$ cat src/rtl/alu_issue.sv
// alu_issue: instruction issue and writeback front-end for the 16-bit alu.
// Decodes R-type / LI instruction words, reads operands from an 8x16
// register file (R0 hard-wired to zero), drives the external combinational
// alu from registers (EX stage) and captures its result into the register
// file and a registered output port (OUT stage).
module alu_issue (
  input  logic        clk,
  input  logic        rst_n,
  input  logic [15:0] in_instr,
  input  logic        in_valid,
  output logic        in_ready,
  output logic [2:0]  alu_op,
  output logic [15:0] alu_a,
  output logic [15:0] alu_b,
  input  logic [15:0] alu_result,
  output logic [15:0] out_data,
  output logic [2:0]  out_rd,
  output logic        out_valid,
  input  logic        out_ready
);

  localparam logic [2:0] OP_ADD = 3'd0;

  // Register file; entry 0 is never written and R0 reads are forced to zero.
  logic [15:0] regs [8];

  // EX stage bookkeeping (alu_op/alu_a/alu_b are the EX operand registers).
  logic        ex_valid;
  logic [2:0]  ex_rd;

  // Handshake / pipeline control.
  logic        ex_adv;
  logic        accept;

  // Instruction fields.
  logic        is_li;
  logic [2:0]  dec_op;
  logic [2:0]  dec_rd;
  logic [2:0]  dec_rs;
  logic [2:0]  dec_rt;
  logic [7:0]  dec_imm;
  logic        unused_bits;

  // Operand values after register read and bypass.
  logic [15:0] rs_val;
  logic [15:0] rt_val;
  logic [2:0]  nxt_op;
  logic [15:0] nxt_a;
  logic [15:0] nxt_b;

  assign is_li       = in_instr[15];
  assign dec_op      = in_instr[14:12];
  assign dec_rd      = in_instr[11:9];
  assign dec_rs      = in_instr[8:6];
  assign dec_rt      = in_instr[5:3];
  assign dec_imm     = in_instr[7:0];
  assign unused_bits = ^in_instr[2:0];

  // EX retires whenever OUT is empty or being drained this cycle.
  assign ex_adv   = ex_valid & (~out_valid | out_ready);
  assign in_ready = rst_n & (~ex_valid | ex_adv);
  assign accept   = in_valid & in_ready;

  // Operand read: R0 is zero, otherwise forward the retiring EX result when
  // it targets the same register, since the register file write lands on
  // the same edge as this read is captured.
  always_comb begin
    // NOTE: every always_comb output gets a default first so no path leaves it unassigned (no latch).
    rs_val = regs[dec_rs];
    rt_val = regs[dec_rt];
    if (dec_rs == 3'd0) begin
      rs_val = 16'h0000;
    end else if (ex_adv && (dec_rs == ex_rd)) begin
      rs_val = alu_result;
    end
    if (dec_rt == 3'd0) begin
      rt_val = 16'h0000;
    end else if (ex_adv && (dec_rt == ex_rd)) begin
      rt_val = alu_result;
    end
  end

  // Decode into the values the alu operand registers take on accept.
  always_comb begin
    nxt_op = dec_op;
    nxt_a  = rs_val;
    nxt_b  = rt_val;
    if (is_li) begin
      nxt_op = OP_ADD;
      nxt_a  = 16'h0000;
      nxt_b  = {8'h00, dec_imm};
    end
  end

  // Pipeline state, output port and register file writeback.
  always_ff @(posedge clk) begin
    // NOTE: sequential state uses non-blocking (<=) so every flop samples pre-edge values.
    if (!rst_n) begin
      ex_valid  <= 1'b0;
      ex_rd     <= 3'd0;
      alu_op    <= 3'd0;
      alu_a     <= 16'h0000;
      alu_b     <= 16'h0000;
      out_valid <= 1'b0;
      out_rd    <= 3'd0;
      out_data  <= 16'h0000;
      // NOTE: the register file is a flop array with architecturally defined reset
      // contents, so it is cleared here; a RAM-backed file could not be.
      for (int i = 0; i < 8; i++) begin
        regs[i] <= 16'h0000;
      end
    end else begin
      if (accept) begin
        ex_valid <= 1'b1;
        ex_rd    <= dec_rd;
        alu_op   <= nxt_op;
        alu_a    <= nxt_a;
        alu_b    <= nxt_b;
      end else if (ex_adv) begin
        ex_valid <= 1'b0;
      end

      if (ex_adv) begin
        out_valid <= 1'b1;
        out_rd    <= ex_rd;
        out_data  <= alu_result;
        if (ex_rd != 3'd0) begin
          regs[ex_rd] <= alu_result;
        end
      end else if (out_valid && out_ready) begin
        out_valid <= 1'b0;
      end
    end
  end

endmodule
$ cat config.mk
export PLATFORM = ihp-sg13g2
export DESIGN_NAME = alu_issue
export DESIGN_NICKNAME = d
export VERILOG_FILES = /design/src/rtl/alu_issue.sv
export SDC_FILE = /design/constraint.sdc
export NUM_CORES = 1
export LEC_CHECK = 0
export BUFFER_PORTS_ARGS = -buffer_cell sg13g2_buf_2
export CORE_MARGIN = 20
export CORE_UTILIZATION = 45
export DETAILED_ROUTE_END_ITERATION = 16
export PLACE_DENSITY_LB_ADDON = 0.25
export SLEW_MARGIN = 15
export SYNTH_ARGS = -nofsm -noshare
export SYNTH_HDL_FRONTEND = slang
export SYNTH_SLANG_ARGS = --single-unit
$ cat constraint.sdc
create_clock -name clk -period 1.7 [get_ports clk]
set_clock_uncertainty 0.05 [all_clocks]
set_input_delay 0.34 -clock clk [delete_from_list [all_inputs] [get_ports clk]]
set_output_delay 0.34 -clock clk [all_outputs]
set_load 0.05 [all_outputs]
==> results.yml, run 1 <==
floorplan:
  tapcell.inserted: 0
  std_cell_rows: 51
  initial_core_util: 0.459
  ios: 92
  die_w_um: 236
  core-area_um2: 37800
  die_h_um: 236
  die_area_um2: 55900
sta:
  fin_crit_ns: 1.51
  rsz0062_at_grt: "false"
  drv_fanout: 1
  final.setup.worst_slack_ns: 0.193
  relSlewSlack: 0.867
  worst_pin_slew_ns: 0.335
  period_share: 0.886
  hold_viol: 0
  slew_violations: 0
  setup-tns-final_ns: 0
  fmax_mhz: 664
  setup_violations: 0
  whs_ns: 0.0886
grt:
  grt_usage: 0.0938
  grt_pass1_wl_um: 59800
  grt_max_degree: 17
  antenna_found_initial: 0
  grt_pass1_vias: 8546
  grt_overflow: 0
detailed_routing:
  viasPerCell: 5.80
  first_pass_iters: 5
  routedWlPerCell_um: 27.8
  drtIter0Drc: 402
  drt-total-wl_um: 39300
  wl_metal3_um: 19100
  vias: 8191
  drt-metal2-wl_um: 19300
  metal4_length_um: 767
  ant_nets: 0
  drc_errors: 0
place:
  dp_slack_ns: 0.0868
  place_area_um2: 19700
  numPortBuffers: 91
  gp_congestion: 0.497
  hpwl_um: 31200
worst_setup_path:
  crit_path_max_incr_delay_ns: 0.23
  cp_common_cell: "buf_1"
  arrival_ns: 1.69
  crit_fanout: 8
  worstSetupEndpointType: "register"
  rrSetupSlack_ns: 0.19
  crit_type: "reg2reg"
  crit_path_start_kind: "register"
  crit_required_ns: 1.88
  timing.critical_path.buf_inv: 3
  cp.depth: 7
  crit_family: "buffers and inverters"
  r2r_cells: 7
  slowest_stage: "dfrbpq_1"
  path_cells: "buf_1 > nand2_2 > nor4_2 > buf_4 > buf_1 > nand2_1 > o21ai_1"
  r2r_end: "regs[4][3]$_SDFFCE_PN0P_"
  r2r-start: "ex_valid$_SDFFE_PN0P_"
synth:
  synthTopCellsByCount: "nand2_1 (271), dfrbpq_1 (171), o21ai_1 (171), buf_1 (63), a21oi_1 (43)"
  post-synth-top-count-cell: "nand2_1"
  ys_seq_elements: 171
  synth_area_leaders: "dfrbpq_1 (48%), nand2_1 (11%), o21ai_1 (8.9%)"
  syn-cell-area_um2: 17300
  ys_types: 32
  yosysWarningCount: 1
  synthFlopType: "dfrbpq_1"
  syn_avg_cell_area_um2: 16.8
  syn_inst: 1035
  synth_top_area_cell: "dfrbpq_1"
  seq_area_frac_synth: 0.483
  synth_top_area_frac: 0.483
cts:
  cts_buffer_depth: 3
  ctsHtreeMaxLevel: 5
  root_buffer: "buf_8"
  ctsHoldBuffers: 0
  clk_pin_slew_worst_paths_ns: 0.03
  cts_inserted_buffers: 49
  cts_resized: 0
  clk_latency_ns: 0.38
  cts_setup_buffers: 0
  cts_tree: "built"
  cts.sinks: 171
run:
  max_cap_viol_count: 0
pwr:
  vdd_drop_max_mv: 44.9
  p_total_w: 0.0105
  p_per_area_nw_per_um2: 493
  p_leak_nw: 1130
run_status:
  outcome: "finished, violations left"
  failed_checks: "max-fanout violations"
min_path:
  hold_path_class: "in2reg"
  holdPathEnd: "ex_rd[1]$_SDFFE_PN0P_"
  min_path_cells: 3
  hold_start: "in_instr[10]"
final_layout:
  post-route-cell-area_um2: 21300
  n_fill_cell: 2114
  diodes: 0
  layout.nets: 1439
  area_growth_pct: 22.8
  drive_gt1_frac: 0.135
## kinds of logic after synthesis
| logic type | synth area share |
|---|---|
| AND/OR/NAND/NOR | 0.180 |
| AO/OA/AOI/OAI | 0.162 |
| flip-flops | 0.483 |
| buffers and inverters | 0.0714 |
| multiplexers | 0.0981 |
| XOR/XNOR | 0.00502 |
| other | 0.000418 |
## layout by cell type, fill, tap and decap left out
| cell type | n |
|---|---|
| a21o_1 | 4 |
| a21oi_1 | 43 |
| a221oi_1 | 41 |
| a22oi_1 | 21 |
| and2_1 | 18 |
| and3_1 | 1 |
| buf_1 | 138 |
| buf_16 | 16 |
| buf_2 | 106 |
| buf_4 | 4 |
| buf_8 | 46 |
| dfrbpq_1 | 171 |
| inv_1 | 24 |
| mux2_1 | 35 |
| mux4_1 | 28 |
| nand2_1 | 271 |
| nand2_2 | 2 |
| nand2b_1 | 10 |
| nand3_1 | 27 |
| nand3b_1 | 4 |
| nor2_1 | 27 |
| nor2_2 | 2 |
| nor2b_1 | 5 |
| nor2b_2 | 1 |
| nor3_1 | 4 |
| nor3_2 | 9 |
| nor4_1 | 1 |
| nor4_2 | 4 |
| o21ai_1 | 171 |
| or2_1 | 1 |
| tiehi | 171 |
| xnor2_1 | 2 |
| xor2_1 | 4 |
## metal layers
layer	vias up	track usage	part of all wire
Metal5	-	0	0.0035
Metal4	11	0	0.020
Metal3	136	0.167	0.49
Metal2	3704	0.212	0.49
Metal1	4340	-	-
## cell type report
class / count / area [um2] / area share
Timing Repair Buffer: 261 / 2330 / 0.109
Multi-Input combinational cell: 736 / 7720 / 0.362
Tie cell: 171 / 1240 / 0.0583
Inverter: 13 / 70.8 / 0.00332
Sequential cell: 171 / 8380 / 0.393
Clock buffer: 49 / 1500 / 0.0706
Clock inverter: 11 / 59.9 / 0.00281
## worst max path at each step
stage | startpoint | endpoint | slack (ns)
after floorplan | rst_n | in_ready | 0.27
after global placement | in_instr[5] | alu_b[12]$_SDFFE_PN0P_ | 0.08
after detailed placement | in_instr[5] | alu_b[9]$_SDFFE_PN0P_ | 0.09
after CTS | ex_valid$_SDFFE_PN0P_ | regs[4][3]$_SDFFCE_PN0P_ | 0.22
after global routing | ex_valid$_SDFFE_PN0P_ | regs[4][9]$_SDFFCE_PN0P_ | 0.08
final | ex_valid$_SDFFE_PN0P_ | regs[4][3]$_SDFFCE_PN0P_ | 0.19
## flip-flops by register name (all words and copies together), names as in the netlist
signal     cells
out_data      16
alu_a         16
ex_rd          3
alu_b         16
ex_valid       1
out_rd         3
alu_op         3
out_valid      1
regs         112
## worst reg2reg max path, stage by stage (launching register included)
cell	delay [ns]
dfrbpq_1	0.23
buf_1	0.19
nand2_2	0.20
nor4_2	0.15
buf_4	0.18
buf_1	0.20
nand2_1	0.09
o21ai_1	0.06
## power by group
group,internal [W],switching (W)
logic,0.000263,0.000454
registers,0.00554,0.0000384
clock network,0.00281,0.00138
## stage by stage
stage | cells | utilization
after floorplan | 1205 | -
after global placement | 1352 | 0.523
after detailed placement | 1352 | 0.523
after CTS | 1412 | 0.564
after global routing | 1412 | 0.564
final | 1412 | 0.564
No activity file was read; power rests on OpenSTA's default activity.
==> run 2: changes to the inputs <==
BUFFER_PORTS_ARGS = default   (was -buffer_cell sg13g2_buf_2)
DONT_BUFFER_PORTS = 1   (was default)
==> run 2 against run 1 <==
Net effect: the run still ends with max-fanout violations unresolved; non-clock buffer count down 172; critical path depth down 1; sequential cell count unchanged; utilization down 3.8 points; register-to-register slack worse by 0.06 ns; worst setup slack worse by 0.063 ns; design area down 6.7%; fmax down 4.0%; critical path type unchanged; largest power group unchanged.
==> results.yml, run 2 (synthesis gave the netlist of run 1 again) <==
run_status:
  outcome: "finished, violations left"
  failed_checks: "max-fanout violations"
final_layout:
  n_fill_cell: 2104
  layout_commonest_cell: "nand2_1"
  top_register: "regs"
  multi_input_area_um2: 7720
  final_cell_mix: "nand2_1 (271), o21ai_1 (171), dfrbpq_1 (171), tiehi (171), buf_1 (60)"
  largest_reg_flops: 112
  seqCellArea_um2: 8380
  diodes: 0
  area_growth_pct: 14.5
  layout.nets: 1267
  drive_gt1_frac: 0.0734
floorplan:
  die_area_um2: 55900
  die_w_um: 236
  initial_core_util: 0.459
  core-area_um2: 37800
  std_cell_rows: 51
  ios: 92
  tapcell.inserted: 0
  die_h_um: 236
sta:
  setup_violations: 0
  period_share: 0.923
  whs_ns: 0.0157
  hold_viol: 0
  relSlewSlack: 0.860
  rsz0062_at_grt: "false"
  drv_fanout: 1
  setup-tns-final_ns: 0
  fin_crit_ns: 1.57
  slew_violations: 0
  worst_pin_slew_ns: 0.350
  fmax_mhz: 637
detailed_routing:
  drtIter0Drc: 310
  first_pass_iters: 4
  viasPerCell: 6.22
  drt-total-wl_um: 37900
  drt-metal2-wl_um: 18700
  routedWlPerCell_um: 30.6
  ant_nets: 0
  wl_metal3_um: 18500
  metal4_length_um: 671
  drc_errors: 0
  vias: 7709
worst_setup_path:
  crit_path_start_kind: "register"
  worstSetupEndpointType: "register"
  crit_required_ns: 1.91
  crit_fanout: 8
  crit_type: "reg2reg"
  arrival_ns: 1.78
place:
  numPortBuffers: 0
  gp_congestion: 0.490
  hpwl_um: 27400
cts:
  cts_resized: 0
  cts.sinks: 171
  cts_tree: "built"
  cts_buffer_depth: 3
  root_buffer: "buf_8"
  cts_inserted_buffers: 49
  clk_latency_ns: 0.37
  clk_pin_slew_worst_paths_ns: 0.03
  ctsHtreeMaxLevel: 5
run:
  max_cap_viol_count: 0
pwr:
  vdd_drop_max_mv: 11.5
  p_per_area_nw_per_um2: 515
  p_leak_nw: 1220
grt:
  grt_pass1_wl_um: 56900
  grt_overflow: 0
  antenna_found_initial: 0
  grt_pass1_vias: 7744
  grt_max_degree: 131
  grt_usage: 0.0894
min_path:
  hold_path_class: "in2reg"
## run 2: changes by cell type in the layout (fill, tap and decap cells not counted), sizes merged
cell and change:
buf -177, dlygate4sd3 +5
## run 2: area by class of cell
class / instances / area share
inverters: 13 / 0.00356
multi-input cells: 736 / 0.389
flip-flops and latches: 171 / 0.422
tie cells: 171 / 0.0625
clock buffers: 49 / 0.0757
clock inverters: 11 / 0.00301
repair buffers: 89 / 0.0448
## run 2: power by group
part | internal [W] | total, W | switching, W
Clock | 0.00281 | 0.00417 | 0.00136
Combinational | 0.000180 | 0.000388 | 0.000208
Sequential | 0.00554 | 0.00566 | 0.000118
Total | 0.00853 | 0.0102 | 0.00169
## run 2: worst max-delay path: stages, from the launching register on
cell and delay, ns:
dfrbpq_1 0.33, xor2_1 0.15, nor4_2 0.25, nand2_1 0.24
buf_4 0.17, mux2_1 0.15, a21o_1 0.12
## run 2: metal layers
| metal | GRT usage | vias up | share of wire |
|---|---|---|---|
| Metal5 | 0 | - | 0.00053 |
| Metal3 | 0.159 | 107 | 0.49 |
| Metal2 | 0.202 | 3605 | 0.49 |
| Metal4 | 0 | 3 | 0.018 |
| Metal1 | - | 3994 | - |
## run 2: worst paths after layout
check             slack, ns  cells past startpoint                         to                 startpoint
hold / removal         0.02                      2   regs[2][0]$_SDFFCE_PN0P_              alu_result[0]
hold reg to reg        0.25                      2  regs[5][10]$_SDFFCE_PN0P_  regs[5][10]$_SDFFCE_PN0P_
setup reg to reg       0.13                      6     alu_b[12]$_SDFFE_PN0P_      ex_rd[2]$_SDFFE_PN0P_
setup / recovery       0.13                      6     alu_b[12]$_SDFFE_PN0P_      ex_rd[2]$_SDFFE_PN0P_
## run 2: timing repair
item,CTS,global route
setup buffers,0,1
endpoints found under the setup margin,0,11
hold buffers,2,3
endpoints found under the hold margin,2,3
## run 2: stage by stage
step	power (W)	instance area (um2)	setup WS (ns)	instances	util
after floorplan	0.00612	18600	0.268	1205	-
after global placement	0.00608	18200	0.0875	1174	0.482
after detailed placement	0.00608	18200	0.0520	1174	0.482
after CTS	0.0102	19800	0.0822	1236	0.524
after global routing	0.0105	19900	0.00486	1240	0.526
final	0.0102	19900	0.130	1240	0.526
==> run 3: changes to the inputs <==
CELL_PAD_IN_SITES_DETAIL_PLACEMENT = 1   (was default)
CELL_PAD_IN_SITES_GLOBAL_PLACEMENT = 1   (was default)
==> run 3 against run 2 <==
Net effect: the flow still finishes with violations (max-fanout violations); routed wire length increased by 8.1%; combinational power up 4%; die area unchanged; register-to-register slack got worse by 0.03 ns; utilization is 0.32 points higher; sequential share of layout area down 0.26 points.
==> results.yml, run 3 (synthesis gave the netlist of run 1 again) <==
run_status:
  outcome: "finished, violations left"
  failed_checks: "max-fanout violations"
pwr:
  p_sw_w: 0.00171
  p_int_w: 0.00855
  pwr-share-seq: 0.552
  p_per_area_nw_per_um2: 513
  combPwrFrac: 0.040
  p_leak_nw: 1090
  vdd_drop_max_mv: 7.80
  p_total_w: 0.0103
  netSwitchingFraction: 0.167
  clkPwrFrac: 0.408
grt:
  grt_usage: 0.0966
  antenna_found_initial: 0
  grt_overflow: 0
  grt_max_degree: 131
  grt_pass1_vias: 8202
  grt_pass1_wl_um: 61100
place:
  numPortBuffers: 0
  hpwl_um: 29300
  gp_congestion: 0.493
  dpl.cell_count: 1182
final_layout:
  n_fill_cell: 2498
  layout_commonest_cell: "nand2_1"
  diodes: 0
  drive_gt1_frac: 0.0732
  instances_no_fill: 1256
  final_cell_mix: "nand2_1 (270), o21ai_1 (171), dfrbpq_1 (171), tiehi (171), buf_1 (70)"
  area_growth_pct: 15.2
  largest_reg_flops: 112
  layout.nets: 1283
  top_register: "regs"
run:
  max_cap_viol_count: 0
cts:
  clk_pin_slew_worst_paths_ns: 0.03
  clk_latency_ns: 0.37
  cts_tree: "built"
  cts_inserted_buffers: 49
  ctsHtreeMaxLevel: 5
  cts_buffer_depth: 3
  root_buffer: "buf_8"
  cts.sinks: 171
floorplan:
  core-area_um2: 37800
  die_w_um: 236
  die_area_um2: 55900
  tapcell.inserted: 0
  initial_core_util: 0.459
  die_h_um: 236
  std_cell_rows: 51
  ios: 92
detailed_routing:
  metal4_length_um: 738
  wl_metal3_um: 19800
  drtIter0Drc: 444
  drt-metal2-wl_um: 20400
  routedWlPerCell_um: 32.6
  vias: 7762
  first_pass_iters: 4
  drc_errors: 0
  drt-total-wl_um: 41000
  viasPerCell: 6.18
  highest_layer: "Metal4"
  ant_nets: 0
sta:
  fmax_mhz: 626
  slew_violations: 0
  fin_crit_ns: 1.60
  hold_viol: 0
  setup_violations: 0
  worst_pin_slew_ns: 0.353
  drv_fanout: 1
  relSlewSlack: 0.859
  period_share: 0.940
min_path:
  hold_path_class: "in2reg"
worst_setup_path:
  crit_required_ns: 1.90
  crit_fanout: 8
  crit_path_start_kind: "register"
  arrival_ns: 1.79
  crit_type: "reg2reg"
  worstSetupEndpointType: "register"
run 3: power by group through the flow:
stage	Combinational, W	Clock, W	Sequential, W
floorplan	0.000434	0	0.00569
global placement	0.000368	0	0.00571
detailed placement	0.000375	0	0.00571
CTS	0.000387	0.00422	0.00566
global route	0.000444	0.00442	0.00567
finish	0.000405	0.00419	0.00566
run 3: cell type report:
cell class	instances	area [um2]	share of cell area
inverter	13	70.8	0.00354
clock buffer	49	1500	0.0753
tie	171	1240	0.0621
clock inverter	11	59.9	0.00300
timing repair buffer	105	1010	0.0505
sequential	171	8380	0.419
multi-input combinational	736	7730	0.387
run 3: metrics by stage:
| stage | setup TNS, ns | instance area, um2 | setup slack (ns) | hold slack, ns | utilization |
|---|---|---|---|---|---|
| after floorplan | 0 | 18600 | 0.268 | 0.230 | - |
| after global placement | 0 | 18200 | 0.0249 | 0.242 | 0.482 |
| after detailed placement | 0 | 18200 | 0.0305 | 0.248 | 0.482 |
| after CTS | 0 | 19900 | 0.0618 | 0.000690 | 0.526 |
| after global routing | -0.00353 | 20000 | -0.00353 | -0.000229 | 0.529 |
| final | 0 | 20000 | 0.102 | 0.0138 | 0.529 |
run 3: routing by layer:
metal	up-vias	track usage
Metal4	0	0.00110
Metal2	3628	0.224
Metal1	4026	-
Metal5	-	0
Metal3	108	0.167
run 3: path summary, 6_finish.rpt:
path	from	to	slack (ns)	cells after the start
worst max-delay path	ex_rd[2]$_SDFFE_PN0P_	alu_b[1]$_SDFFE_PN0P_	0.10	6
worst max register to register	ex_rd[2]$_SDFFE_PN0P_	alu_b[1]$_SDFFE_PN0P_	0.10	6
worst min register to register	regs[5][7]$_SDFFCE_PN0P_	regs[5][7]$_SDFFCE_PN0P_	0.26	2
worst min-delay path	alu_result[13]	regs[4][13]$_SDFFCE_PN0P_	0.01	2
run 3: timing repair:
item                       CTS  global route
hold buffers                 6             5
hold endpoints to repair     6             7
setup buffers                0             3
gates resized for setup      0             1
setup endpoints to repair    0             5
run 3: worst max-delay path: stages, from the launching register on:
cell	delay, ns
dfrbpq_1	0.33
xor2_1	0.14
nor4_2	0.26
nand2_2	0.16
buf_1	0.22
o21ai_1	0.20
o21ai_1	0.11
